[src/rtl/elevator_pkg.sv]
// Shared defaults and types for the elevator request scheduler.
// ELEVATOR_SCAN_EN selects directional SCAN picking; default is lowest-index priority.
package elevator_pkg;
  localparam int DEF_NUM_FLOORS = 4;
  localparam int DEF_FLOOR_W    = $clog2(DEF_NUM_FLOORS);

  typedef logic [DEF_FLOOR_W-1:0] floor_t;
  typedef enum logic [1:0] {IDLE, DISPATCH, MOVING, DWELL} sched_state_t;
  typedef enum logic {UP, DOWN} dir_t;
endpackage

[src/rtl/elevator_floor_picker.sv]
// Combinational next-target selection from the pending set.
// ELEVATOR_SCAN_EN: nearest floor in travel direction, else reverse; otherwise lowest index wins.
module elevator_floor_picker
  import elevator_pkg::*;
#(
  parameter int NUM_FLOORS = DEF_NUM_FLOORS,
  parameter int FLOOR_W    = DEF_FLOOR_W
) (
  input  logic [NUM_FLOORS-1:0] pending_i,
  input  logic [FLOOR_W-1:0]    cur_i,
`ifdef ELEVATOR_SCAN_EN
  input  dir_t                  dir_i,
  output dir_t                  new_dir_o,
`endif
  output logic                  valid_o,
  output logic [FLOOR_W-1:0]    floor_o
);
`ifdef ELEVATOR_SCAN_EN
  logic               up_vld, dn_vld;
  logic [FLOOR_W-1:0] up_f, dn_f;

  // Last hit wins: scan high->low for the nearest above, low->high for the nearest below.
  always_comb begin
    up_vld = 1'b0;
    dn_vld = 1'b0;
    up_f   = '0;
    dn_f   = '0;
    for (int i = NUM_FLOORS-1; i >= 0; i--)
      if (pending_i[i] && i > int'(cur_i)) begin
        up_vld = 1'b1;
        up_f   = FLOOR_W'(i);
      end
    for (int i = 0; i < NUM_FLOORS; i++)
      if (pending_i[i] && i < int'(cur_i)) begin
        dn_vld = 1'b1;
        dn_f   = FLOOR_W'(i);
      end
  end

  always_comb begin
    valid_o = up_vld | dn_vld;
    if (dir_i == UP) floor_o = up_vld ? up_f : dn_f;
    else             floor_o = dn_vld ? dn_f : up_f;
    new_dir_o = (floor_o > cur_i) ? UP : DOWN;
  end
`else
  always_comb begin
    valid_o = 1'b0;
    floor_o = '0;
    for (int i = NUM_FLOORS-1; i >= 0; i--)
      if (pending_i[i] && i != int'(cur_i)) begin
        valid_o = 1'b1;
        floor_o = FLOOR_W'(i);
      end
  end
`endif
endmodule

[src/rtl/elevator_request_scheduler.sv]
// Latches floor calls and issues one target at a time, holding it until arrival, then dwelling.
// ELEVATOR_SCAN_EN adds a direction register and SCAN ordering in the picker.
module elevator_request_scheduler
  import elevator_pkg::*;
#(
  parameter int NUM_FLOORS     = DEF_NUM_FLOORS,
  parameter int FLOOR_W        = DEF_FLOOR_W,
  parameter int DWELL_CYCLES   = 8,
  parameter int TIMEOUT_CYCLES = 64
) (
  input  logic                  i_clock,
  input  logic                  i_reset,
  input  logic [NUM_FLOORS-1:0] i_call,
  input  logic [FLOOR_W-1:0]    i_current_floor,
  output logic [FLOOR_W-1:0]    o_target_floor,
  output logic [NUM_FLOORS-1:0] o_pending,
  output logic                  o_busy,
  output logic                  o_fault
);
  localparam int CNT_MAX = (DWELL_CYCLES > TIMEOUT_CYCLES) ? DWELL_CYCLES : TIMEOUT_CYCLES;
  localparam int CNT_W   = $clog2(CNT_MAX) + 1;
  localparam logic [CNT_W-1:0] DWELL_LAST = CNT_W'(DWELL_CYCLES - 1);
  localparam logic [CNT_W-1:0] TMO_LAST   = CNT_W'(TIMEOUT_CYCLES - 1);

  sched_state_t          state_q, state_d;
  logic [NUM_FLOORS-1:0] pending_q, pending_d, clr;
  logic [FLOOR_W-1:0]    target_q, target_d;
  logic [CNT_W-1:0]      tmo_q, tmo_d, dwell_q, dwell_d;
  logic                  fault_q, fault_d;
  logic                  pick_vld, arrived;
  logic [FLOOR_W-1:0]    pick_floor;
`ifdef ELEVATOR_SCAN_EN
  dir_t                  dir_q, dir_d, pick_dir;
`endif

  elevator_floor_picker #(.NUM_FLOORS(NUM_FLOORS), .FLOOR_W(FLOOR_W)) u_picker (
    .pending_i (pending_q),
    .cur_i     (i_current_floor),
`ifdef ELEVATOR_SCAN_EN
    .dir_i     (dir_q),
    .new_dir_o (pick_dir),
`endif
    .valid_o   (pick_vld),
    .floor_o   (pick_floor)
  );

  assign arrived = (i_current_floor == target_q);

  always_ff @(posedge i_clock) begin
    if (i_reset) begin
      state_q   <= IDLE;
      pending_q <= '0;
      target_q  <= '0;
      tmo_q     <= '0;
      dwell_q   <= '0;
      fault_q   <= 1'b0;
`ifdef ELEVATOR_SCAN_EN
      dir_q     <= UP;
`endif
    end else begin
      state_q   <= state_d;
      pending_q <= pending_d;
      target_q  <= target_d;
      tmo_q     <= tmo_d;
      dwell_q   <= dwell_d;
      fault_q   <= fault_d;
`ifdef ELEVATOR_SCAN_EN
      dir_q     <= dir_d;
`endif
    end
  end

  always_comb begin
    state_d = state_q;
    unique case (state_q)
      IDLE:     if (pending_q[i_current_floor]) state_d = DWELL;
                else if (|pending_q)            state_d = DISPATCH;
      DISPATCH: state_d = pick_vld ? MOVING : IDLE;
      MOVING:   if (arrived)                 state_d = DWELL;
                else if (tmo_q == TMO_LAST)  state_d = IDLE;
      DWELL:    if (dwell_q == DWELL_LAST)   state_d = IDLE;
      default:  state_d = IDLE;
    endcase
  end

  // Clearing a floor beats a same-cycle call on that floor.
  always_comb begin
    clr      = '0;
    target_d = target_q;
    tmo_d    = tmo_q;
    dwell_d  = dwell_q;
    fault_d  = fault_q;
`ifdef ELEVATOR_SCAN_EN
    dir_d    = dir_q;
`endif
    case (state_q)
      IDLE: if (pending_q[i_current_floor]) begin
        clr[i_current_floor] = 1'b1;
        dwell_d              = '0;
      end
      DISPATCH: begin
        tmo_d = '0;
        if (pick_vld) begin
          target_d = pick_floor;
`ifdef ELEVATOR_SCAN_EN
          dir_d    = pick_dir;
`endif
        end
      end
      MOVING: begin
        if (arrived) begin
          clr[target_q] = 1'b1;
          dwell_d       = '0;
        end else if (tmo_q == TMO_LAST) begin
          clr[target_q] = 1'b1;
          fault_d       = 1'b1;
        end else if (tmo_q != '1) begin
          tmo_d = tmo_q + CNT_W'(1);
        end
      end
      DWELL: if (dwell_q != '1) dwell_d = dwell_q + CNT_W'(1);
      default: ;
    endcase
    pending_d = (pending_q | i_call) & ~clr;
  end

  always_comb begin
    o_busy         = (state_q != IDLE);
    o_target_floor = target_q;
    o_pending      = pending_q;
    o_fault        = fault_q;
  end
endmodule

[config.mk]
export PLATFORM = asap7
export DESIGN_NAME = elevator_request_scheduler
export DESIGN_NICKNAME = d
export VERILOG_FILES = /design/src/rtl/elevator_pkg.sv /design/src/rtl/elevator_floor_picker.sv /design/src/rtl/elevator_request_scheduler.sv
export SDC_FILE = /design/constraint.sdc
export NUM_CORES = 1
export LEC_CHECK = 0
export BUFFER_PORTS_ARGS = -buffer_cell BUFx4_ASAP7_75t_R
export CAP_MARGIN = 10
export CORE_MARGIN = 1.2
export CORE_UTILIZATION = 53
export CORNER = TC
export CTS_CLUSTER_SIZE = 16
export DETAILED_ROUTE_END_ITERATION = 8
export PLACE_DENSITY = 0.77
export RECOVER_POWER = 50
export SYNTH_ARGS = -nofsm -noshare
export SYNTH_HDL_FRONTEND = slang
export SYNTH_HIERARCHICAL = 1
export SYNTH_MINIMUM_KEEP_SIZE = 0
export SYNTH_SLANG_ARGS = --single-unit
[constraint.sdc]
# times in ps, capacitances in fF
create_clock -name i_clock -period 242 [get_ports i_clock]
set_clock_uncertainty 10 [all_clocks]
set_input_delay 48.4 -clock i_clock [delete_from_list [all_inputs] [get_ports i_clock]]
set_output_delay 48.4 -clock i_clock [all_outputs]
set_load 2 [all_outputs]
==> metrics.csv, run 1 <==
stage,metric,value,unit
sta,worst_hold_slack,17.0,ps
sta,finalHoldViolations,0,
power_and_ir_drop,combPwrFrac,61.7,%
sta,setup_tns,-266,ps
floorplanning,fp.dieW,8.82,um
flow_run,drv_cap,0,
synth,synthArstFlopShare,0,%
floorplanning,core,39.6,um2
floorplanning,placementRows,23,
power_and_ir_drop,pwr-share-seq,26.5,%
sta,period_share,111,%
power_and_ir_drop,p_sw,210,uW
critical_path,critPathCaptureType,register,
place,portBuffers,15,
run_status,status,"finished, violations left",
synth,netlist_area,21.9,um2
floorplanning,die-area,77.8,um2
sta,min_period,269,ps
synth,syn-instance-count,183,
global_routing,grt_overflow,0,
synth,ys_seq_area_share,30.7,%
final_layout,fin_area,31.1,um2
routing,first_pass_iters,4,
floorplanning,initial_utilization,55.3,%
power_and_ir_drop,clock_power_share,11.8,%
power_and_ir_drop,power_switching_share,37.3,%
final_layout,nets,265,
routing,via_per_inst,6.94,
power_and_ir_drop,powerDensity,18100,mW/mm2
place,hpwl,378,um
place,placed_cells,284,
worst_hold_path,hold_class,input pin to register,
clock_tree,cts-root-buf,BUFx2,
routing,routed_wl,544,um
floorplanning,die_h,8.82,um
routing,drt_first_iter_violations,34,
floorplanning,num_io_pins,16,
clock_tree,numCtsBuffers,3,
sta,rsz0062_at_grt,yes,
critical_path,crit_path_start_kind,register,
place,place_congestion,0.552,
global_routing,grt_pass1_vias,1993,
synth,yosysWarnings,33,
power_and_ir_drop,power_leakage,31.7,nW
clock_tree,htreeDepth,1,
final_layout,final_cells,302,
critical_path,cp.arrival,309,ps
clock_tree,insertion_delay,51,ps
sta,max_slew.worst_pin.slew,55.4,ps
synth,avgSynthCellArea,0.120,um2
final_layout,drive_gt1_share,50.0,%
clock_tree,cts_sinks,23,
critical_path,cp_data_required_time,283,ps
synth,yosys_most_used_dff,DFFHQNx1,
final_layout,n_antenna_cell,0,
routing,ant_nets,0,
critical_path,path_class,register to register,
global_routing,grt_max_degree,14,
run_status,violations,negative setup slack,
sta,slew_violations,0,
final_layout,nFillCells,182,
sta,slew_headroom,82.7,%
sta,setup_viol,19,
sta,max_freq,3.72,GHz
final_layout,areaGrowthSynthToFinish,42.3,%
clock_tree,clk_path_buf_depth,2,
routing,wl_per_cell,1.80,um
power_and_ir_drop,irDropWorstVdd,6.57,mV
clock_tree,clkTransAtPathRegs,43,ps
sta,fin_ws,-26.5,ps
synth,yosys_register_bits,23,
routing,num_vias,2095,
synth,synth_cell_types,33,
power_and_ir_drop,intPower,353,uW
global_routing,track_usage,8.41,%
clock_tree,cts_tree,done,
routing,drc,0,
synth,syn-num-nets,191,
critical_path,cp_max_fo,3,
global_routing,grt_pass1_wl,865,um
place,post_dp_cell_area,28.5,um2
==> final cells by class <==
cell class	instances	area, um2	area share, %
tap	46	1.34	4.31
inverter	30	1.46	4.68
clock buffer	4	0.423	1.36
timing repair buffer	74	7.49	24.1
sequential	23	6.71	21.5
multi-input combinational	125	13.7	44.0
==> through the flow <==
step | setup slack [ps] | power (mW) | utilization [%]
finish | -26.5 | 0.563 | 78.7
floorplan | -31.1 | 0.347 | -
detailed placement | -31.8 | 0.450 | 72.1
global placement | -29.8 | 0.446 | 72.1
CTS | -22.1 | 0.535 | 76.6
global route | -28.8 | 0.579 | 78.7
==> registers in the layout (all words and copies together), names as in the netlist <==
register	count
tmo_q	7
state_q	2
o_target_floor	2
o_pending	4
dwell_q	7
o_fault	1
==> worst paths after layout <==
kind / from / end / slack, ps / cells after the start
worst max-delay path: tmo_q[0] / o_pending[3] / -27 / 5
worst min register to register: o_fault / o_fault / 43 / 1
worst min-delay path: i_reset / dwell_q[1] / 17 / 3
worst max register to register: tmo_q[0] / o_pending[3] / -27 / 5
==> cell usage in the layout, fill, tap and decap left out, types with 3 or more instances in the layout <==
cell and instances:
AND2x2 6, OR4x1 6, OAI21x1 3, INVx2 6
OR2x2 6, NAND2x1 5, OA211x2 11, AND3x1 6
OR5x1 4, AOI211x1 4, OA21x2 3, AND4x1 6
AOI21x1 8, NOR2x1 8, AO32x1 3, BUFx6f 14
BUFx3 48, BUFx4 10, OR3x1 10, DFFHQNx1 23
INVx1 22, BUFx2 3, NAND2x2 3, OR4x2 3
AO21x1 14
==> layer usage <==
layer | global-route usage [%] | up-vias | wire length, um | share of wire, %
M7 | 0 | - | 0 | 0
M6 | 0 | 0 | 0 | 0
M5 | 2.04 | 0 | 15 | 2.8
M4 | 1.38 | 21 | 47 | 8.6
M3 | 19.7 | 138 | 296 | 54
M2 | 17.0 | 1128 | 185 | 34
M1 | - | 808 | - | -
==> cells in the mapped netlist, types with 4 or more instances <==
cell       n  area, um2
AOI211x1   4      0.700
INVx1     30       1.31
NAND2x1    7      0.612
OR5x1      4      0.467
AND3x1     8      0.700
OA211x2   11       1.28
OR2x2      6      0.525
AND2x2     6      0.525
NOR2x1     9      0.787
AND4x1     6      0.612
DFFHQNx1  23       6.71
OR3x1     10      0.875
AOI21x1    8      0.933
OR4x1      6      0.612
AO21x1    14       1.22
==> power by group through the flow <==
stage / combinational, mW / sequential (mW) / clock, mW
after global placement: 0.293 / 0.153 / 0
after detailed placement: 0.297 / 0.153 / 0
final: 0.348 / 0.149 / 0.0666
after global routing: 0.359 / 0.150 / 0.0701
after floorplan: 0.192 / 0.154 / 0
after CTS: 0.320 / 0.148 / 0.0672
==> timing repair <==
action                                  CTS  global route
pin swaps                                21            21
setup buffers                            11             5
gates resized for setup                  17            12
endpoints found under the setup margin   25            28
hold buffers                              0             0
==> critical path: stages, from the launching register on <==
cell and delay [ps]:
DFFHQNx1 61, OR3x2 41, OR5x1 54, AND2x2 29, OR4x1 35, OA211x2 37
==> cells by family (layout without fill, tap and decap cells) <==
group | count (synthesis) | in the layout | synth area share, %
simple gates | 71 | 71 | 31.5
compound gates | 52 | 52 | 28.2
buf+inv | 35 | 108 | 8.13
flops | 23 | 23 | 30.7
xor+xnor | 2 | 2 | 1.47
No activity file was read; power rests on OpenSTA's default activity.
==> run 2: changes to the inputs <==
--- a/config.mk
+++ b/config.mk
@@ -8,11 +8,11 @@
 export BUFFER_PORTS_ARGS = -buffer_cell BUFx4_ASAP7_75t_R
 export CAP_MARGIN = 10
 export CORE_MARGIN = 1.2
-export CORE_UTILIZATION = 53
+export CORE_UTILIZATION = 56
 export CORNER = TC
 export CTS_CLUSTER_SIZE = 16
 export DETAILED_ROUTE_END_ITERATION = 8
-export PLACE_DENSITY = 0.77
+export PLACE_DENSITY = 0.78
 export RECOVER_POWER = 50
 export SYNTH_ARGS = -nofsm -noshare
 export SYNTH_HDL_FRONTEND = slang
==> constraint.sdc (replaced) <==
# times in ps, capacitances in fF
create_clock -name i_clock -period 300 [get_ports i_clock]
set_clock_uncertainty 10 [all_clocks]
set_input_delay 60 -clock i_clock [delete_from_list [all_inputs] [get_ports i_clock]]
set_output_delay 60 -clock i_clock [all_outputs]
set_load 2 [all_outputs]
==> run 2 against run 1 <==
The flow now finishes without violations; highest routed layer unchanged; largest power group unchanged; via count fell by 17%; global-route usage shrank 1.2 points; sequential power down 18%; setup slack better by 43 ps; count of clock-buffer cells in the layout is the same; combinational power decreased by 47%; worst hold slack improved by 9.7 ps; sequential share of layout area grew 4.8 points; wire length down 22%; sequential cell count stayed put; first-iteration DRC count decreased by 29%.
==> metrics.csv, run 2 (same netlist as run 1, synthesis figures left out) <==
stage,metric,value,unit,change
run_status,status,"finished, final reports clean",,
power_and_ir_drop,power_leakage,21.6,nW,-32%
final_layout,final_cells,252,,-17%
routing,via_per_inst,6.87,,-1.0%
critical_path,endpoint,o_pending[3],,
final_layout,layout_commonest_cell,INVx1,,
power_and_ir_drop,clock_power_share,11.9,%,about the same
sta,max_slew.worst_pin.slew,55.2,ps,-0.134 ps
sta,setup_viol,0,,-19
sta,rsz0062_at_grt,no,,
sta,min_period,283,ps,+14.8 ps
sta,period_share,94.4,%,-17 points
place,place_congestion,0.506,,-8.4%
final_layout,utilization,69.5,%,-9.1 points
final_layout,multi_input_area,13.4,um2,-2.4%
clock_tree,htreeDepth,1,,unchanged
place,placed_cells,248,,-13%
critical_path,critPathLaunch,tmo_q[2],,
power_and_ir_drop,intPower,207,uW,-41%
clock_tree,cts-root-buf,BUFx2,,
final_layout,seq_area,6.71,um2,unchanged
power_and_ir_drop,pwr-share-seq,35.2,%,+8.7 points
clock_tree,post_cts_resized,0,,-17
critical_path,path_class,register to register,,
sta,fin_ws,16.7,ps,+43.2 ps
worst_hold_path,hold_class,input pin to register,,
routing,wl_m3,229,um,-23%
clock_tree,clkTransAtPathRegs,39,ps,-4 ps
critical_path,cp_data_required_time,340,ps,+58 ps
place,hpwl,340,um,-10%
power_and_ir_drop,irDropWorstVdd,4.08,mV,-38%
floorplanning,fp.dieW,8.65,um,-2.0%
global_routing,grt_overflow,0,,unchanged
floorplanning,core,36.6,um2,-7.6%
critical_path,cp.arrival,323,ps,+14 ps
global_routing,grt_max_degree,17,,+3
critical_path,critPathCaptureType,register,,
clock_tree,insertion_delay,49,ps,-2 ps
place,post_dp_cell_area,25.2,um2,-12%
global_routing,grt_pass1_vias,1676,,-16%
critical_path,crit_path_start_kind,register,,
place,portBuffers,15,,unchanged
clock_tree,numCtsBuffers,3,,unchanged
routing,first_pass_iters,4,,unchanged
critical_path,worst-r2r-setup-slack,17,ps,+43 ps
clock_tree,cts_sinks,23,,unchanged
global_routing,track_usage,7.24,%,-1.2 points
critical_path,cp_max_fo,6,,+3
floorplanning,placementRows,22,,-4.3%
flow_run,drv_cap,0,,unchanged
sta,slew_headroom,82.7,%,about the same
sta,max_freq,3.53,GHz,-5.2%
critical_path,r2r_start,tmo_q[2],,
sta,slew_violations,0,,unchanged
floorplanning,initial_utilization,59.8,%,+4.5 points
floorplanning,die_h,8.65,um,-2.0%
sta,setup_tns,0,ps,+266 ps
routing,route.layer.m2.wl,153,um,-17%
routing,ant_nets,0,,unchanged
power_and_ir_drop,p_sw,141,uW,-33%
power_and_ir_drop,power_switching_share,40.6,%,+3.2 points
critical_path,r2r_end,o_pending[3],,
sta,finalHoldViolations,0,,unchanged
final_layout,fin_area,25.4,um2,-18%
floorplanning,num_io_pins,16,,unchanged
routing,drt_first_iter_violations,24,,-29%
clock_tree,cts_tree,done,,
final_layout,drive_gt1_share,31.3,%,-19 points
routing,routed_wl,423,um,-22%
routing,wl_per_cell,1.68,um,-6.8%
final_layout,nFillCells,210,,+15%
clock_tree,ctsHoldBuffers,0,,unchanged
clock_tree,clk_path_buf_depth,2,,unchanged
final_layout,final_cell_mix,"30 x INVx1, 23 x DFFHQNx1, 15 x BUFx4",,
routing,num_vias,1730,,-17%
clock_tree,post-cts-setup-buffers,0,,-11
floorplanning,die-area,74.8,um2,-3.9%
final_layout,areaGrowthSynthToFinish,16.3,%,
place,dp_slack,4.99,ps,+36.8 ps
critical_path,ff2ff_path_depth,5,,unchanged
global_routing,grt_pass1_wl,729,um,-16%
routing,drc,0,,unchanged
final_layout,nets,217,,-18%
final_layout,n_antenna_cell,0,,unchanged
routing,wl_m4,26,um,-45%
power_and_ir_drop,powerDensity,13700,mW/mm2,-24%
power_and_ir_drop,combPwrFrac,53.0,%,-8.7 points
## run 2: cell count changes in the layout (fill, tap and decap cells not counted), moves of 3 or more
| cell | delta |
|---|---|
| BUFx3 | -39 |
| BUFx6f | -14 |
| INVx1 | +8 |
| INVx2 | -6 |
| BUFx4 | +5 |
| BUFx2 | +3 |
## run 2: how the worst min path moves through the flow
stage | start | slack [ps] | cells past startpoint | to
detailed placement | tmo_q[6] | 44 | 1 | tmo_q[6]
finish | i_reset | 27 | 2 | o_fault
global route | i_reset | 26 | 2 | tmo_q[3]
CTS | i_reset | 26 | 2 | tmo_q[4]
global placement | o_fault | 44 | 1 | o_fault
floorplan | o_fault | 42 | 1 | o_fault
## run 2: layout make-up
type / count / share of cell area [%]
clock buffers: 4 / 1.15
multi-input cells: 125 / 52.6
flip-flops and latches: 23 / 26.4
inverters: 30 / 5.16
well taps: 44 / 5.05
repair buffers: 26 / 9.69
## run 2: layer usage
layer	track usage (%)	share of wire (%)	vias to the layer above
M1	-	-	712
M2	15.1	36	910
M3	15.9	54	91
M4	1.51	6.1	17
M5	2.14	3.3	0
M6	0	0	0
M7	0	0	-
## run 2: worst max-delay path, stage by stage (launching register included)
cell and delay, ps:
DFFHQNx1 61, OR3x1 47, OR5x1 61, AND2x2 29
OR4x1 37, OA211x2 37
## run 2: power by group through the flow
stage	registers [mW]	clock network [mW]	logic, mW
after global routing	0.123	0.0441	0.194
after global placement	0.127	0	0.181
after CTS	0.122	0.0419	0.185
after floorplan	0.123	0	0.149
after detailed placement	0.127	0	0.184
final	0.122	0.0413	0.184
## run 2: metrics by stage
| step | power [mW] | hold slack (ps) |
|---|---|---|
| floorplan | 0.272 | 41.9 |
| global placement | 0.308 | 43.6 |
| detailed placement | 0.311 | 44.3 |
| CTS | 0.349 | 25.7 |
| global route | 0.361 | 25.9 |
| finish | 0.348 | 26.7 |
==> run 3: changes to the inputs <==
--- a/config.mk
+++ b/config.mk
@@ -7,7 +7,7 @@
 export LEC_CHECK = 0
 export BUFFER_PORTS_ARGS = -buffer_cell BUFx4_ASAP7_75t_R
 export CAP_MARGIN = 10
-export CORE_MARGIN = 1.2
+export CORE_MARGIN = 1.5
 export CORE_UTILIZATION = 56
 export CORNER = TC
 export CTS_CLUSTER_SIZE = 16
==> constraint.sdc (replaced) <==
# times in ps, capacitances in fF
create_clock -name i_clock -period 310 [get_ports i_clock]
set_clock_uncertainty 10 [all_clocks]
set_input_delay 62 -clock i_clock [delete_from_list [all_inputs] [get_ports i_clock]]
set_output_delay 62 -clock i_clock [all_outputs]
set_load 2 [all_outputs]
==> run 3 against run 2 <==
Design area is 0.17% higher; clock power is 23% higher; sequential share of layout area hardly changed; critical path depth stayed put; utilization is 0.49 points lower; sequential cell count stayed put; power is 0.45% higher; combinational power is 3% lower; setup slack better by 7.4 ps; count of clock-buffer cells in the layout stayed put; via count is 2.8% higher; maximum frequency is 0.92% lower; largest power group unchanged; highest routed layer unchanged.
==> metrics.csv, run 3 (same netlist as run 1, synthesis figures left out) <==
stage,metric,value,unit,change
run_status,status,"finished, final reports clean",,
clock_tree,htreeDepth,1,,unchanged
sta,setup_viol,0,,unchanged
power_and_ir_drop,powerDensity,13700,mW/mm2,+0.28%
clock_tree,insertion_delay,50,ps,about the same
critical_path,cp.arrival,325,ps,+2 ps
routing,route.layer.m2.wl,151,um,-1.3%
floorplanning,die_h,9.25,um,+6.9%
floorplanning,die-area,85.5,um2,+14%
floorplanning,placementRows,22,,unchanged
global_routing,grt_pass1_vias,1636,,-2.4%
critical_path,cp_slowest_cell,DFFHQNx1,,
routing,first_pass_iters,2,,-2
sta,max_slew.worst_pin.slew,58.3,ps,+3.04 ps
clock_tree,numCtsBuffers,3,,unchanged
final_layout,areaGrowthSynthToFinish,16.5,%,
clock_tree,cts_sinks,23,,unchanged
floorplanning,fp.dieW,9.25,um,+6.9%
routing,drt_first_iter_violations,45,,+88%
sta,setup_tns,0,ps,unchanged
clock_tree,cts-root-buf,BUFx2,,
routing,num_vias,1779,,+2.8%
sta,finalHoldViolations,0,,unchanged
final_layout,drive_gt1_share,30.4,%,-0.82 points
routing,routed_wl,422,um,-0.24%
clock_tree,clkTransAtPathRegs,41,ps,+2 ps
critical_path,path_class,register to register,,
global_routing,track_usage,6.19,%,-1.1 points
clock_tree,post-cts-setup-buffers,0,,unchanged
sta,max_freq,3.50,GHz,-0.92%
power_and_ir_drop,irDropWorstVdd,4.27,mV,+4.7%
clock_tree,ctsHoldBuffers,0,,unchanged
critical_path,crit_chain,"OR3x1, OR5x1, AND2x2, OR4x1, OA211x2",,
routing,via_per_inst,7.09,,+3.2%
worst_hold_path,hold_class,input pin to register,,
critical_path,crit_path_start_kind,register,,
final_layout,nFillCells,199,,-5.2%
global_routing,grt_max_degree,17,,unchanged
critical_path,critPathCaptureType,register,,
final_layout,nets,216,,-0.46%
floorplanning,initial_utilization,59.3,%,-0.52 points
clock_tree,post_cts_resized,0,,unchanged
place,place_congestion,0.514,,+1.7%
routing,ant_nets,0,,unchanged
sta,slew_violations,0,,unchanged
sta,rsz0062_at_grt,no,,
final_layout,n_antenna_cell,0,,unchanged
power_and_ir_drop,power_leakage,21.7,nW,+0.86%
critical_path,path_buf_inv,0,,unchanged
floorplanning,core,36.9,um2,+0.88%
global_routing,grt_overflow,0,,unchanged
flow_run,drv_cap,0,,unchanged
clock_tree,clk_path_buf_depth,2,,unchanged
place,hpwl,344,um,+1.1%
critical_path,cp_max_fo,6,,unchanged
final_layout,final_cells,251,,-0.40%
sta,period_share,92.2,%,-2.2 points
clock_tree,cts_tree,done,,
place,portBuffers,15,,unchanged
critical_path,crit_family,simple AND/OR/NAND/NOR gates,,
sta,worst_hold_slack,26.6,ps,-0.0812 ps
floorplanning,num_io_pins,16,,unchanged
final_layout,final_cell_mix,"30 x INVx1, 23 x DFFHQNx1, 15 x BUFx4",,
global_routing,grt_pass1_wl,713,um,-2.2%
sta,slew_headroom,81.8,%,-0.95 points
routing,drc,0,,unchanged
place,placed_cells,247,,-0.40%
critical_path,critical-path-max-stage-delay,61,ps,about the same
final_layout,layout_commonest_cell,INVx1,,
routing,wl_m3,231,um,+0.87%
critical_path,cp_data_required_time,349,ps,+9 ps
sta,min_period,286,ps,+2.62 ps
routing,wl_m4,29,um,+12%
routing,wl_per_cell,1.68,um,+0.16%
run 3: cell type report:
type	instances	area, um2	share of cell area [%]
Tap cell	44	1.28	5.04
Inverter	30	1.31	5.15
Timing Repair Buffer	25	2.39	9.39
Clock buffer	4	0.423	1.66
Multi-Input combinational cell	125	13.4	52.4
Sequential cell	23	6.71	26.3
run 3: worst paths after layout:
path	start	to	slack, ps	depth (start not counted)
worst min-delay path	i_reset	o_fault	27	2
worst max register to register	tmo_q[2]	o_pending[3]	24	5
worst min register to register	o_fault	o_fault	43	1
worst max-delay path	tmo_q[2]	o_pending[3]	24	5
run 3: report_power, final:
group | internal [mW] | switching [mW]
clock network | 0.0235 | 0.0273
registers | 0.107 | 0.0139
logic | 0.0820 | 0.0958
total | 0.213 | 0.137
run 3: per-stage QoR:
step | util, % | area, um2 | total power [mW] | worst slack (ps)
floorplan | - | 21.9 | 0.263 | 30.3
global placement | 68.0 | 25.1 | 0.300 | 12.1
detailed placement | 68.0 | 25.1 | 0.303 | 7.52
CTS | 69.2 | 25.5 | 0.350 | 26.4
global route | 69.1 | 25.5 | 0.361 | 19.4
finish | 69.1 | 25.5 | 0.350 | 24.1
run 3: worst register-to-register path: cells and delay by family (launching register included):
family | cells | stage delay [ps]
simple gates | 4 | 176
flops | 1 | 61
compound gates | 1 | 38
run 3: layer usage:
| layer | track usage (%) | share of wire (%) | up-vias |
|---|---|---|---|
| M1 | - | - | 710 |
| M2 | 12.3 | 36 | 948 |
| M3 | 14.3 | 55 | 105 |
| M4 | 1.31 | 6.9 | 16 |
| M5 | 1.80 | 2.1 | 0 |
| M6 | 0 | 0 | 0 |
| M7 | 0 | 0 | - |
